$ cat src/rtl/seqdiv.sv
// Sequential restoring shift-subtract divider with a start/done handshake.
// Divide-by-zero completes in one step with quot all ones and rem = A.
module seqdiv #(
    parameter int WIDTH = 8
) (
    input  logic             clk,
    input  logic             reset,
    input  logic             start,
    input  logic [WIDTH-1:0] A,
    input  logic [WIDTH-1:0] B,
    output logic             busy,
    output logic             done,
    output logic [WIDTH-1:0] quot,
    output logic [WIDTH-1:0] rem,
    output logic             dbz
);

    localparam int CW = $clog2(WIDTH + 1);

    localparam logic [1:0] IDLE  = 2'd0;
    localparam logic [1:0] SHIFT = 2'd1;
    localparam logic [1:0] SUB   = 2'd2;
    localparam logic [1:0] DONE  = 2'd3;

    logic [1:0]       state_q, state_d;
    logic [WIDTH:0]   r_q, r_d;
    logic [WIDTH-1:0] q_q, q_d;
    logic [WIDTH-1:0] d_q, d_d;
    logic [CW-1:0]    cnt_q, cnt_d;
    logic [WIDTH-1:0] quot_q, quot_d;
    logic [WIDTH-1:0] rem_q, rem_d;
    logic             dbz_q, dbz_d;

    logic [WIDTH:0]   r_diff;
    logic             r_ge;
    logic [CW-1:0]    cnt_dec;

    // R carries one extra bit because a shifted R can reach 2*D-1.
    assign r_diff  = r_q - {1'b0, d_q};
    assign r_ge    = r_q >= {1'b0, d_q};
    assign cnt_dec = cnt_q - 1'b1;

    always_comb begin
        state_d = state_q;
        r_d     = r_q;
        q_d     = q_q;
        d_d     = d_q;
        cnt_d   = cnt_q;
        quot_d  = quot_q;
        rem_d   = rem_q;
        dbz_d   = dbz_q;
        unique case (state_q)
            IDLE: begin
                if (start) begin
                    if (B == '0) begin
                        quot_d  = '1;
                        rem_d   = A;
                        dbz_d   = 1'b1;
                        state_d = DONE;
                    end else begin
                        r_d     = '0;
                        q_d     = A;
                        d_d     = B;
                        cnt_d   = CW'(WIDTH);
                        state_d = SHIFT;
                    end
                end
            end
            SHIFT: begin
                {r_d, q_d} = {r_q[WIDTH-1:0], q_q, 1'b0};
                state_d    = SUB;
            end
            SUB: begin
                if (r_ge) begin
                    r_d = r_diff;
                    q_d = {q_q[WIDTH-1:1], 1'b1};
                end
                cnt_d = cnt_dec;
                if (cnt_dec == '0) begin
                    quot_d  = q_d;
                    rem_d   = r_d[WIDTH-1:0];
                    dbz_d   = 1'b0;
                    state_d = DONE;
                end else begin
                    state_d = SHIFT;
                end
            end
            DONE: begin
                state_d = IDLE;
            end
        endcase
    end

    always_ff @(posedge clk) begin
        if (reset) begin
            state_q <= IDLE;
            r_q     <= '0;
            q_q     <= '0;
            d_q     <= '0;
            cnt_q   <= '0;
            quot_q  <= '0;
            rem_q   <= '0;
            dbz_q   <= 1'b0;
        end else begin
            state_q <= state_d;
            r_q     <= r_d;
            q_q     <= q_d;
            d_q     <= d_d;
            cnt_q   <= cnt_d;
            quot_q  <= quot_d;
            rem_q   <= rem_d;
            dbz_q   <= dbz_d;
        end
    end

    assign busy = (state_q != IDLE);
    assign done = (state_q == DONE);
    assign quot = quot_q;
    assign rem  = rem_q;
    assign dbz  = dbz_q;

endmodule

$ cat config.mk
export PLATFORM = asap7
export DESIGN_NAME = seqdiv
export DESIGN_NICKNAME = d
export VERILOG_FILES = /design/src/rtl/seqdiv.sv
export SDC_FILE = /design/constraint.sdc
export NUM_CORES = 1
export LEC_CHECK = 0
export BUFFER_PORTS_ARGS = -buffer_cell BUFx2_ASAP7_75t_R
export CORE_ASPECT_RATIO = 2
export CORE_MARGIN = 2.5
export CORE_UTILIZATION = 40
export CORNER = WC
export CTS_BUF_LIST = BUFx8_ASAP7_75t_R BUFx16f_ASAP7_75t_R
export CTS_CLUSTER_SIZE = 8
export DETAILED_ROUTE_END_ITERATION = 6
export HOLD_SLACK_MARGIN = 2.0
export PLACE_DENSITY = 0.71
export SYNTH_ARGS = -nofsm -noshare
export SYNTH_HDL_FRONTEND = slang
export SYNTH_SLANG_ARGS = --single-unit
$ cat constraint.sdc
# times in ps, capacitances in fF
create_clock -name clk -period 1360 [get_ports clk]
set_clock_uncertainty 10 [all_clocks]
set_input_delay 68 -clock clk [delete_from_list [all_inputs] [get_ports clk]]
set_output_delay 68 -clock clk [all_outputs]
set_load 10 [all_outputs]
Yosys cells after proc, flatten, opt, wreduce, memory -nomap -nowiden:

Cells that the tools add are included.

* memories kept: 0
* output and inout bits: 19
* bits in latches: 0
* bits of input ports: 19
* logic and storage cells: 59
* register bits: 48
* memory bits (writable): 0
* ROM bits: 0

* bitwise operators: 1
* mux-type cells: 27
* eq/ne operators: 8
* $lt $le $gt $ge: 1
* div/mod/pow operators: 0
* multiply operators: 0
* reductions and logical operators: 11
* add/sub/neg operators: 2
* shift-type cells: 0

Operators with widths (count)
* $mux W8: 8
* $pmux W8 S2: 2
* $mux W9: 3
* $pmux W9 S3: 1
* $pmux W8 S3: 1
* $ne A2 B2 Y1 const B: 5
* $ge A9 B8 Y1: 1
* $reduce_and A3 Y1: 3
* $sub A9 B8 Y9: 1
* $logic_not A8 Y1: 1
* $mux W4: 2
* $pmux W2 S4: 1
* $pmux W4 S2: 1
* $reduce_and A4 Y1: 2
* $mux W2: 3
* $eq A2 B2 Y1 const B: 2
* $logic_not A4 Y1: 1
* $mux W1: 4
* $reduce_bool A2 Y1: 2
* $sub A4 B1 Y4 const B: 1
* $reduce_bool A3 Y1: 1
* $eq A2 B1 Y1 const B: 1
* $logic_not A2 Y1: 1
* $pmux W1 S2: 1
* $not A1 Y1: 1

Logic depth before layout (Yosys ltp):

Gate-level depths: netlist (run 1).

* depth after elaboration: 4
* depth in mapped cells: 11
* mapped depth without buffers: 9

Worst setup path before layout (run 1):

No wires, ideal clock.

* path type: register to register
* start point: register d_q[0]
* end point: register rem_q[7], in the netlist rem[7]
* path buffers: 2
* required time: 1342.1 ps
* path slack: 792.3 ps
* setup time: 7.9 ps
* clock period less this slack: 567.7 ps
* stages on the path, launching flop included: 12
* data arrival time: 549.7 ps
* cells stage by stage: DFFHQNx1 INVx1 AND2x2 FAx1 MAJx2 OA211x2 OR3x1 BUFx6f AND5x1 OR5x1 OA211x2 BUFx6f

* word-level cells in the longest chain between the ends: 4
* elaborated cells between the ends (all ways): 5
* classes of those cells: add/sub: 1; order compare: 1; mux: 3

Ends and longest elaborated chain
* start, declared: line 28 `logic [WIDTH-1:0] d_q, d_d;`
* start signal, assigned: line 99 `d_q <= '0;`
* start signal, assigned: line 108 `d_q <= d_d;`
* $sub A9 B8 Y9 / $ge A9 B8 Y1 (equally long branches): line 39, 40
* $mux W9 *: line 74 `if (r_ge) begin`
* $mux W8 *: line 79 `if (cnt_dec == '0) begin`
* $pmux W8 S2 *: line 52 `unique case (state_q)`
* end signal, assigned: line 111 `rem_q <= rem_d;`
* end, declared: line 31 `logic [WIDTH-1:0] rem_q, rem_d;`

Mark *: on every way between the ends. The rest lies on a longest branch, timed or not. The select of a mux whose other input is x is not followed.
A chain may end at the register's enable or synchronous reset.

Worst setup path after layout (run 1):

* start point: register state_q[1]
* end point: register rem_q[6], in the netlist rem[6]

* word-level cells in the longest chain between the ends: 3
* elaborated cells between the ends (all ways): 8
* classes of those cells: eq/ne: 4; mux: 1; reduce/logical: 3

Ends and longest elaborated chain
* start, declared: line 25 `logic [1:0] state_q, state_d;`
* start signal, assigned: line 105 `state_q <= state_d;`
* $eq A2 B2 Y1 / $logic_not A2 Y1 (equally long branches): line 52
* $ne A2 B2 Y1 (no line) / $reduce_bool A2 Y1 (equally long branches)
* $reduce_and A4 Y1 (no line)

Parallel ways exist; a longest one is shown, timed or not.

==> impl_results.md, run 1 <==
* Status: finished clean
* Worst path required time at 1398 ps
* Final Power at 98.1 uW
* CP max-delay cell: AND5x1
* CP max FO at 25
* Worst hold start: B[1]
* DP HPWL at 842 um
* Synth cell types at 38
* Final #Nets at 391
* Core area at approximately 110 sq um
* Number of max-cap violations at 0
* Layout cell share with drive strength beyond 1 at 0.312
* Worst IR Drop VDD at around 0.00051 V
* Mapped Area at 46.0 sq um
* Port buffer count at 37
* DR iter-0 viols at 135
* Post-Place Cell Area at a little under 50 sq um
* GPL Wtd Cong at between 0.5 and 0.6
* Routed vias at 3259
* CTS root buffer: BUFx8
* Cell taking the most area after synthesis: DFFHQNx1
* Worst R2R Start: state_q[1]
* Crit path buf inv count at 3
* Gr usage total at 0.0491
* Setup TNS at 0 ps
* Postcts setup bufs at 0
* Layout area overhead at 7.17%
* Die X at around 13 um
* Multi-input gate area at roughly 26 sq um
* Leak at between 500 and 600 nW
* Hold_buf cts at 0
* Worst Setup SP: state_q[1]
* Std cell rows at 55
* DRC viols at 0
* Syn avg cell area at 0.123 sq um
* Register area share after synthesis at 0.305
* Fmax at around 1.5 GHz
* Unrepaired setup endpoints after global routing: false
* Clock latency on the worst-skew pair at slightly above 70 ps
* Most frequent CP cell: BUFx2
* Slowest stage delay, CP at approximately 110 ps
* Clock Sinks at 48
* Die area at roughly 250 sq um
* Leading cell type in the layout, fill and taps excluded: INVx1
* Top Family by Delay on Critical Path: buffers and inverters
* Fin. Hold Viols at 0
* Setup crit end kind: register
* Flip-flop and latch area at roughly 14 sq um
* Clk slew on worst S/H paths at roughly 29 ps
* Worst Path Arrival at just over 700 ps
* Filler cell count at 579
* Ranking of synthesized cells by area: DFFHQNx1 30%, OA211x2 7.6%, BUFx2 5.9%
* YS warnings at 1
* PwrDens at 1990 nW/um^2
* Syn Nets at approximately 390
* Drt total wl at between 1 and 1.5 mm
* Setup Viol. Count Final at 0
* First-pass GRT wire length at around 1.6 mm
* Via density at 6.76
* Initial Util at 0.412
* Flops & latches, synth at 48
* Hold Crit Class: input pin to register
* Die H at roughly 20 um
* Crit share post-route at 0.505
* Synth top area share at 0.305
* Fin area at between 40 and 50 sq um
* Global route total overflow at 0
* Wire length per cell at roughly 2.2 um
* WS Path Type: register to register
* Worst slew pin tran at 253 ps
* TritonCTS clock tree: done
* Post-route ant nets at 0
* Type of origin of the critical path: register
* Pins over their slew limit at 0
* I/O Pins at 38
* DR pass1 iterations at 4
* Hold_ws at 38.0 ps
* H-tree depth at 2
* Number of diodes at 0
* Post-cts sizing count at 0
* Syn Inst Count at between 300 and 400
* Num CTS Buffers at 5
* CP cell instances: BUFx2 -> INVx1 -> AND2x2 -> AND5x1 -> OAI21x1 -> BUFx2 -> AO32x1 -> NOR2x1
* Most frequent cells in the layout: 53 x INVx1, 48 x DFFHQNx1, 39 x BUFx2
* CTS max path bufs at 2
* Vias in the first global route at 3087
* Max_slew headroom at 0.210
* Fin crit period at slightly below 700 ps
* Pin count of the biggest net entering global routing at 28
==> worst register-to-register path: stages, from the launching register on <==
cell and delay, ps:
DFFHQNx1 75, BUFx2 68, INVx1 108, AND2x2 83, AND5x1 111, OAI21x1 30, BUFx2 80, AO32x1 83
NOR2x1 16
==> report_power, final <==
group	total (mW)	internal, mW	switching, mW
Combinational	0.0335	0.0145	0.0186
Clock	0.0238	0.0124	0.0114
Sequential	0.0407	0.0371	0.00349
==> per-stage QoR <==
step	utilization	setup WS (ps)	instances
finish	0.442	673	482
detailed placement	0.431	678	474
global placement	0.431	687	474
global route	0.442	653	482
floorplan	-	792	373
CTS	0.442	678	482
==> routing by layer <==
layer / GRT usage / wire length [um] / vias to the layer above
M1: - / - / 1287
M2: 0.0795 / 314 / 1745
M3: 0.122 / 604 / 190
M4: 0.0118 / 64 / 37
M5: 0.0201 / 56 / 0
M6: 0 / 0 / 0
M7: 0 / 0 / -
==> registers in the layout, summed over array words and instances (netlist names) <==
signal and flops:
d_q 8, state_q 2, cnt_q 4, r_q 9, quot 8, dbz 1, rem 8, q_q 8
==> worst paths after layout <==
| path | to | slack, ps | cells after the start |
|---|---|---|---|
| worst max-delay path | rem[6] | 673 | 8 |
| worst min-delay path | d_q[1] | 38 | 2 |
| worst max register to register | rem[6] | 673 | 8 |
| worst min register to register | quot[0] | 78 | 1 |
==> kinds of logic after synthesis <==
family | after synthesis | synth area share
AOI/OAI and AO/OA | 123 | 0.328
xor gates and xnor gates | 10 | 0.0355
adders and majority gates | 3 | 0.0102
buffers and inverters | 101 | 0.137
DFF | 48 | 0.305
and+or+nand+nor | 88 | 0.184
==> cell type report <==
class,instances,area share
Timing Repair Buffer,39,0.0577
Sequential cell,48,0.284
Tap cell,110,0.0651
Inverter,53,0.0471
Clock inverter,2,0.00355
Clock buffer,6,0.0213
Multi-Input combinational cell,224,0.521
==> Yosys cell counts (all sizes together) <==
| library cell | instances |
|---|---|
| AND3 | 15 |
| AO31 | 2 |
| OR3 | 13 |
| OAI21 | 6 |
| NAND3 | 3 |
| AOI211 | 8 |
| AO21 | 31 |
| XNOR2 | 10 |
| MAJ | 2 |
| NAND2 | 17 |
| DFFHQN | 48 |
| BUF | 48 |
| OA211 | 30 |
| AND4 | 3 |
| AO22 | 2 |
| OA21 | 4 |
| AOI21 | 12 |
| AND2 | 20 |
| AO221 | 15 |
| AO211 | 1 |
| OAI22 | 1 |
| OR4 | 1 |
| OR5 | 3 |
| NOR3 | 2 |
| AOI22 | 1 |
| AOI221 | 4 |
| INV | 53 |
| FA | 1 |
| NOR2 | 8 |
| AO32 | 6 |
| AND5 | 3 |
Note: power is estimated with default switching activity, not from simulation.
==> inputs of run 2 (changes only) <==
- clock period: 1360 -> 690 ps (I/O delays scaled with it)
==> impl_results.md, run 2 (same netlist as run 1, synthesis figures left out) <==
* Status: finished clean (unchanged)
* Leak at 544 nW (was 540 nW)
* Leading cell type in the layout, fill and taps excluded: INVx1 (unchanged)
* Unrepaired setup endpoints after global routing: false (unchanged)
* Clock Sinks at 48 (unchanged)
* DRC viols at 0 (unchanged)
* Worst slew pin tran at 255 ps (was 253 ps)
* Setup TNS at 0 ps (unchanged)
* Placed insts at 478 (was 474)
* Hold Crit Class: input pin to register (unchanged)
* H-tree depth at 2 (unchanged)
* First-pass GRT wire length at 1.63 mm (was 1.61 mm)
* PwrDens at 3830 nW/um^2 (was 1990 nW/um^2)
* Worst IR Drop VDD at 0.00113 V (was 0.000507 V)
* Die X at 12.6 um (unchanged)
* Initial Util at 0.412 (unchanged)
* Postcts setup bufs at 0 (unchanged)
* TritonCTS clock tree: done (unchanged)
* Core Util, Final at 0.444 (was 0.442)
* Num CTS Buffers at 5 (unchanged)
* Clk slew on worst S/H paths at 27 ps (was 29 ps)
* Crit share post-route at 0.867 (was 0.505)
* Number of max-cap violations at 0 (unchanged)
* Gr usage total at 0.0502 (was 0.0491)
* Pins over their slew limit at 0 (unchanged)
* Post-route ant nets at 0 (unchanged)
* Final #Nets at 396 (was 391)
* CTS max path bufs at 2 (unchanged)
* Fin. Hold Viols at 0 (unchanged)
* Final Power at 190 uW (was 98.1 uW)
* Pin count of the biggest net entering global routing at 28 (unchanged)
* DR iter-0 viols at 97 (was 135)
* Fin area at 49.5 sq um (was 49.3 sq um)
* WS Path Type: register to register (unchanged)
* Most frequent cells in the layout: 53 x INVx1, 48 x DFFHQNx1, 44 x BUFx2 (was 53 x INVx1, 48 x DFFHQNx1, 39 x BUFx2)
* M4 Track Usage GR at 0.0117 (was 0.0118)
* DP HPWL at 856 um (was 842 um)
* Most Used Layer, Global Route: M3 (unchanged)
* M2 usage in global routing at 0.0822 (was 0.0795)
* Die area at 254 sq um (unchanged)
* Core area at 111 sq um (unchanged)
* Setup Viol. Count Final at 0 (unchanged)
* Final worst slack at 91.7 ps (was 673 ps)
* Type of origin of the critical path: register (unchanged)
* Placement Setup Slack at 97.6 ps (was 678 ps)
* CTS root buffer: BUFx8 (unchanged)
* Layout area overhead at 7.68% (was 7.17%)
* Flip-flop and latch area at 14.0 sq um (unchanged)
* Fmax at 1.67 GHz (was 1.46 GHz)
* Worst path required time at 745 ps (was 1398 ps)
* I/O Pins at 38 (unchanged)
* Hold_ws at 2.94 ps (was 38.0 ps)
* DR pass1 iterations at 4 (unchanged)
* Std cell rows at 55 (unchanged)
* Vias in the first global route at 3105 (was 3087)
* Clock latency on the worst-skew pair at 71 ps (about the same)
* Worst Path Arrival at 653 ps (was 724 ps)
* Port buffer count at 37 (unchanged)
* Wire length per cell at 2.21 um (was 2.16 um)
* Flip-flop count of the largest register after layout at 9 (unchanged)
* Global route total overflow at 0 (unchanged)
* Filler cell count at 572 (was 579)
* Drt total wl at 1.08 mm (was 1.04 mm)
* Finished Layout Cells at 487 (was 482)
* Die H at 20.2 um (unchanged)
* Routed vias at 3335 (was 3259)
* GPL Wtd Cong at 0.544 (was 0.556)
* Max_slew headroom at 0.204 (was 0.210)
* Fin crit period at 598 ps (was 687 ps)
* Post-Place Cell Area at 48.3 sq um (was 48.0 sq um)
* Via density at 6.85 (was 6.76)
* Reg with most FFs: r_q (unchanged)
* Setup crit end kind: register (unchanged)
* Multi-input gate area at 25.7 sq um (unchanged)
* M3 Use GR at 0.122 (about the same)
* Number of diodes at 0 (unchanged)
* CP max FO at 10 (was 25)
* Layout cell share with drive strength beyond 1 at 0.321 (was 0.312)
## run 2: changes by cell type in the layout (fill, tap and decap cells not counted)
cell	change
BUFx2	+5
INVx2	+2
BUFx8	-1
INVx3	-1
## run 2: path summary, 6_finish.rpt
| check | from | to | slack (ps) | cells after the start |
|---|---|---|---|---|
| worst max-delay path | d_q[0] | r_q[7] | 92 | 9 |
| worst min-delay path | A[1] | rem[1] | 3 | 3 |
| worst max register to register | d_q[0] | r_q[7] | 92 | 9 |
| worst min register to register | quot[0] | quot[0] | 76 | 1 |
## run 2: where the power goes
group / internal, mW / switching (mW) / total [mW]
Combinational: 0.0289 / 0.0381 / 0.0674
Sequential: 0.0731 / 0.00578 / 0.0790
Clock: 0.0207 / 0.0226 / 0.0433
Total: 0.123 / 0.0665 / 0.190
## run 2: critical path, stage by stage (launching register included)
cell,delay [ps]
DFFHQNx1,82
INVx1,32
AND2x2,40
FAx1,34
MAJx2,58
OA211x2,58
OR3x1,95
AND5x1,63
OR5x1,69
OA211x2,52
## run 2: routing by layer
layer	share of wire	routed length, um
M7	0	0
M6	0	0
M5	0.060	65
M4	0.052	56
M3	0.58	623
M2	0.31	331
## run 2: repair_timing
item                      CTS  global route
gates resized for setup     0             0
hold buffers                0             1
hold endpoints to repair    0             1
## run 2: area by class of cell
type                            instances  area share
Tap cell                              110      0.0648
Clock buffer                            5      0.0177
Timing Repair Buffer                   44      0.0648
Multi-Input combinational cell        224       0.519
Inverter                               53      0.0468
Sequential cell                        48       0.283
Clock inverter                          3     0.00442
==> inputs of run 3 (changes only) <==
- ABC_AREA: unset -> 1
- CTS_CLUSTER_SIZE: 8 -> unset
==> impl_results.md, run 3 <==
* Status: finished clean (unchanged)
* Syn Nets at 400 (was 393)
* DP HPWL at 765 um (was 856 um)
* CTS root buffer: BUFx8 (unchanged)
* Die X at 12.6 um (about the same)
* Pins over their slew limit at 0 (unchanged)
* Worst IR Drop VDD at 0.00143 V (was 0.00113 V)
* Fmax at 1.79 GHz (was 1.67 GHz)
* CP cell instances: INVx1 -> NOR2x1 -> FAx1 -> OAI21x1 -> AOI21x1 -> NAND2x2 -> NAND2x2 -> NOR2x2 -> AOI21x1 -> NAND3x1 -> AOI21x1 (was INVx1 -> AND2x2 -> FAx1 -> MAJx2 -> OA211x2 -> OR3x1 -> AND5x1 -> OR5x1 -> OA211x2)
* GPL Wtd Cong at 0.551 (was 0.544)
* DR pass1 iterations at 4 (unchanged)
* Clk slew on worst S/H paths at 25 ps (was 27 ps)
* Port buffer count at 37 (unchanged)
* Leading cell type in the layout, fill and taps excluded: INVx1 (unchanged)
* Worst Path Arrival at 593 ps (was 653 ps)
* Multi-input gate area at 27.5 sq um (was 25.7 sq um)
* Max_slew headroom at 0.458 (was 0.204)
* CTS max path bufs at 2 (unchanged)
* Clock latency on the worst-skew pair at 70 ps (was 71 ps)
* Type of origin of the critical path: register (unchanged)
* Most frequent cells in the layout: 54 x INVx1, 53 x BUFx2, 48 x DFFHQNx1 (was 53 x INVx1, 48 x DFFHQNx1, 44 x BUFx2)
* Synth top area share at 0.305 (about the same)
* Gr usage total at 0.0447 (was 0.0502)
* Core area at 111 sq um (unchanged)
* Layout cell share with drive strength beyond 1 at 0.329 (was 0.321)
* Synth cell types at 33 (was 38)
* Hold_ws at 6.42 ps (was 2.94 ps)
* Initial Util at 0.412 (about the same)
* Mapped Area at 45.9 sq um (was 46.0 sq um)
* Layout area overhead at 14.6% (was 7.68%)
* TritonCTS clock tree: done (unchanged)
* Pin count of the biggest net entering global routing at 27 (was 28)
* Drt total wl at 918 um (was 1.08 mm)
* Fin crit period at 559 ps (was 598 ps)
* WS Path Type: register to register (unchanged)
* Die area at 253 sq um (was 254 sq um)
* Setup TNS at 0 ps (unchanged)
* Fin. Hold Viols at 0 (unchanged)
* PwrDens at 4040 nW/um^2 (was 3830 nW/um^2)
* Syn Inst Count at 380 (was 373)
* DR WL M4 at 50 um (was 56 um)
* Most frequent cell after synthesis: INVx1 (unchanged)
* DR iter-0 viols at 36 (was 97)
* CP max FO at 9 (was 10)
* CP max-delay cell: DFFHQNx1 (was OR3x1)
* Num CTS Buffers at 5 (unchanged)
* Worst path required time at 725 ps (was 745 ps)
* Global route total overflow at 0 (unchanged)
* Flip-flop and latch area at 14.0 sq um (unchanged)
* Routed vias at 3121 (was 3335)
* Number of max-cap violations at 0 (unchanged)
* Via density at 5.87 (was 6.85)
* Unrepaired setup endpoints after global routing: false (unchanged)
* Ys async rst share at 0 (unchanged)
* I/O Pins at 38 (unchanged)
* Placed insts at 511 (was 478)
* First-pass GRT wire length at 1.51 mm (was 1.63 mm)
* Register area share after synthesis at 0.305 (about the same)
* Cell taking the most area after synthesis: DFFHQNx1 (unchanged)
* Most used DFF post-synth: DFFHQNx1 (unchanged)
* Clock Sinks at 48 (unchanged)
* M2 Wirelength at 291 um (was 331 um)
* Finished Layout Cells at 532 (was 487)
* Post-route ant nets at 0 (unchanged)
* H-tree depth at 2 (unchanged)
* Postcts setup bufs at 0 (unchanged)
* Setup Viol. Count Final at 0 (unchanged)
* Syn avg cell area at 0.121 sq um (was 0.123 sq um)
* Reg with most FFs: r_q (unchanged)
* Die H at 20.2 um (about the same)
* Wire length per cell at 1.73 um (was 2.21 um)
* Worst slew pin tran at 174 ps (was 255 ps)
* DRC viols at 0 (unchanged)
* Filler cell count at 604 (was 572)
* Crit share post-route at 0.810 (was 0.867)
* Std cell rows at 55 (unchanged)
* YS warnings at 1 (unchanged)
* Ranking of synthesized cells by area: DFFHQNx1 30%, AOI21x1 11%, OA21x2 8.7% (was DFFHQNx1 30%, OA211x2 7.6%, BUFx2 5.9%)
* Leak at 590 nW (was 544 nW)
* Flops & latches, synth at 48 (unchanged)
* Vias in the first global route at 3274 (was 3105)
* Hold Crit Class: input pin to register (unchanged)
* Flip-flop count of the largest register after layout at 9 (unchanged)
* Synth top cells by count: 54 x INVx1, 48 x DFFHQNx1, 44 x AOI21x1, 39 x OA21x2, 33 x NAND2x1 (was 53 x INVx1, 48 x DFFHQNx1, 37 x BUFx2, 30 x AO21x1, 30 x OA211x2)
* Most frequent CP cell: AOI21x1 (was OA211x2)
* Slowest stage delay, CP at 109 ps (was 95 ps)
* Placement Setup Slack at 133 ps (was 97.6 ps)
* Number of diodes at 0 (unchanged)
* Post-cts sizing count at 0 (unchanged)
* M3 WL at 543 um (was 623 um)
* Setup crit end kind: register (unchanged)
* Final #Nets at 442 (was 396)
* Final worst slack at 131 ps (was 91.7 ps)
[run 3: changes by cell type in the layout (fill, tap and decap cells not counted), moves of 9 or more]
cell,before,now
AO221x1,15,0
AOI21x1,12,44
BUFx2,44,53
NAND2x1,17,33
NOR2x1,7,26
OA211x2,30,3
OA21x2,4,39
OR3x1,13,3
[run 3: power breakdown]
part           internal, mW  switching (mW)
combinational        0.0313          0.0522
sequential           0.0742         0.00655
clock                0.0269          0.0208
[run 3: cell families after synthesis]
| family | synth area share |
|---|---|
| AOI/OAI and AO/OA | 0.330 |
| adders and majority gates | 0.00444 |
| and+or+nand+nor | 0.239 |
| DFF | 0.305 |
| xor gates and xnor gates | 0.0251 |
| buffers and inverters | 0.0975 |
[run 3: worst max-delay path, delay by kind of cell (launching register included)]
kind	cells	cell delay (ps)
compound gates	4	150
fa+ha+maj	1	54
buf+inv	1	41
flops	1	109
simple gates	5	168
[run 3: repair_timing]
action / in CTS / in global routing
setup endpoints to repair: 0 / 0
hold buffers: 14 / 0
endpoints found under the hold margin: 15 / 0
[run 3: stage by stage]
stage          instance area (sq um)  total power, mW   util
5_1_grt                         52.6            0.219  0.472
4_1_cts                         52.6            0.213  0.472
3_3_place_gp                    50.4            0.165  0.452
3_5_place_dp                    50.4            0.166  0.452
6_report                        52.6            0.212  0.472
2_1_floorplan                   45.9            0.157      -
[run 3: final timing paths]
kind	start	endpoint	slack, ps	cells after the start
max	r_q[0]	rem[1]	131	11
min	B[0]	d_q[0]	6	2
max reg2reg	r_q[0]	rem[1]	131	11
min reg2reg	quot[0]	quot[0]	86	1
[run 3: layout make-up]
| class | count | share of cell area |
|---|---|---|
| Sequential cell | 48 | 0.266 |
| Tap cell | 110 | 0.0609 |
| Timing Repair Buffer | 53 | 0.0734 |
| Multi-Input combinational cell | 251 | 0.522 |
| Inverter | 63 | 0.0548 |
| Clock buffer | 7 | 0.0233 |
[run 3: metal layers]
layer / global-route usage / part of all wire
M2: 0.0724 / 0.32
M3: 0.112 / 0.59
M4: 0.0123 / 0.054
M5: 0.0160 / 0.036
M7: 0 / 0
M6: 0 / 0
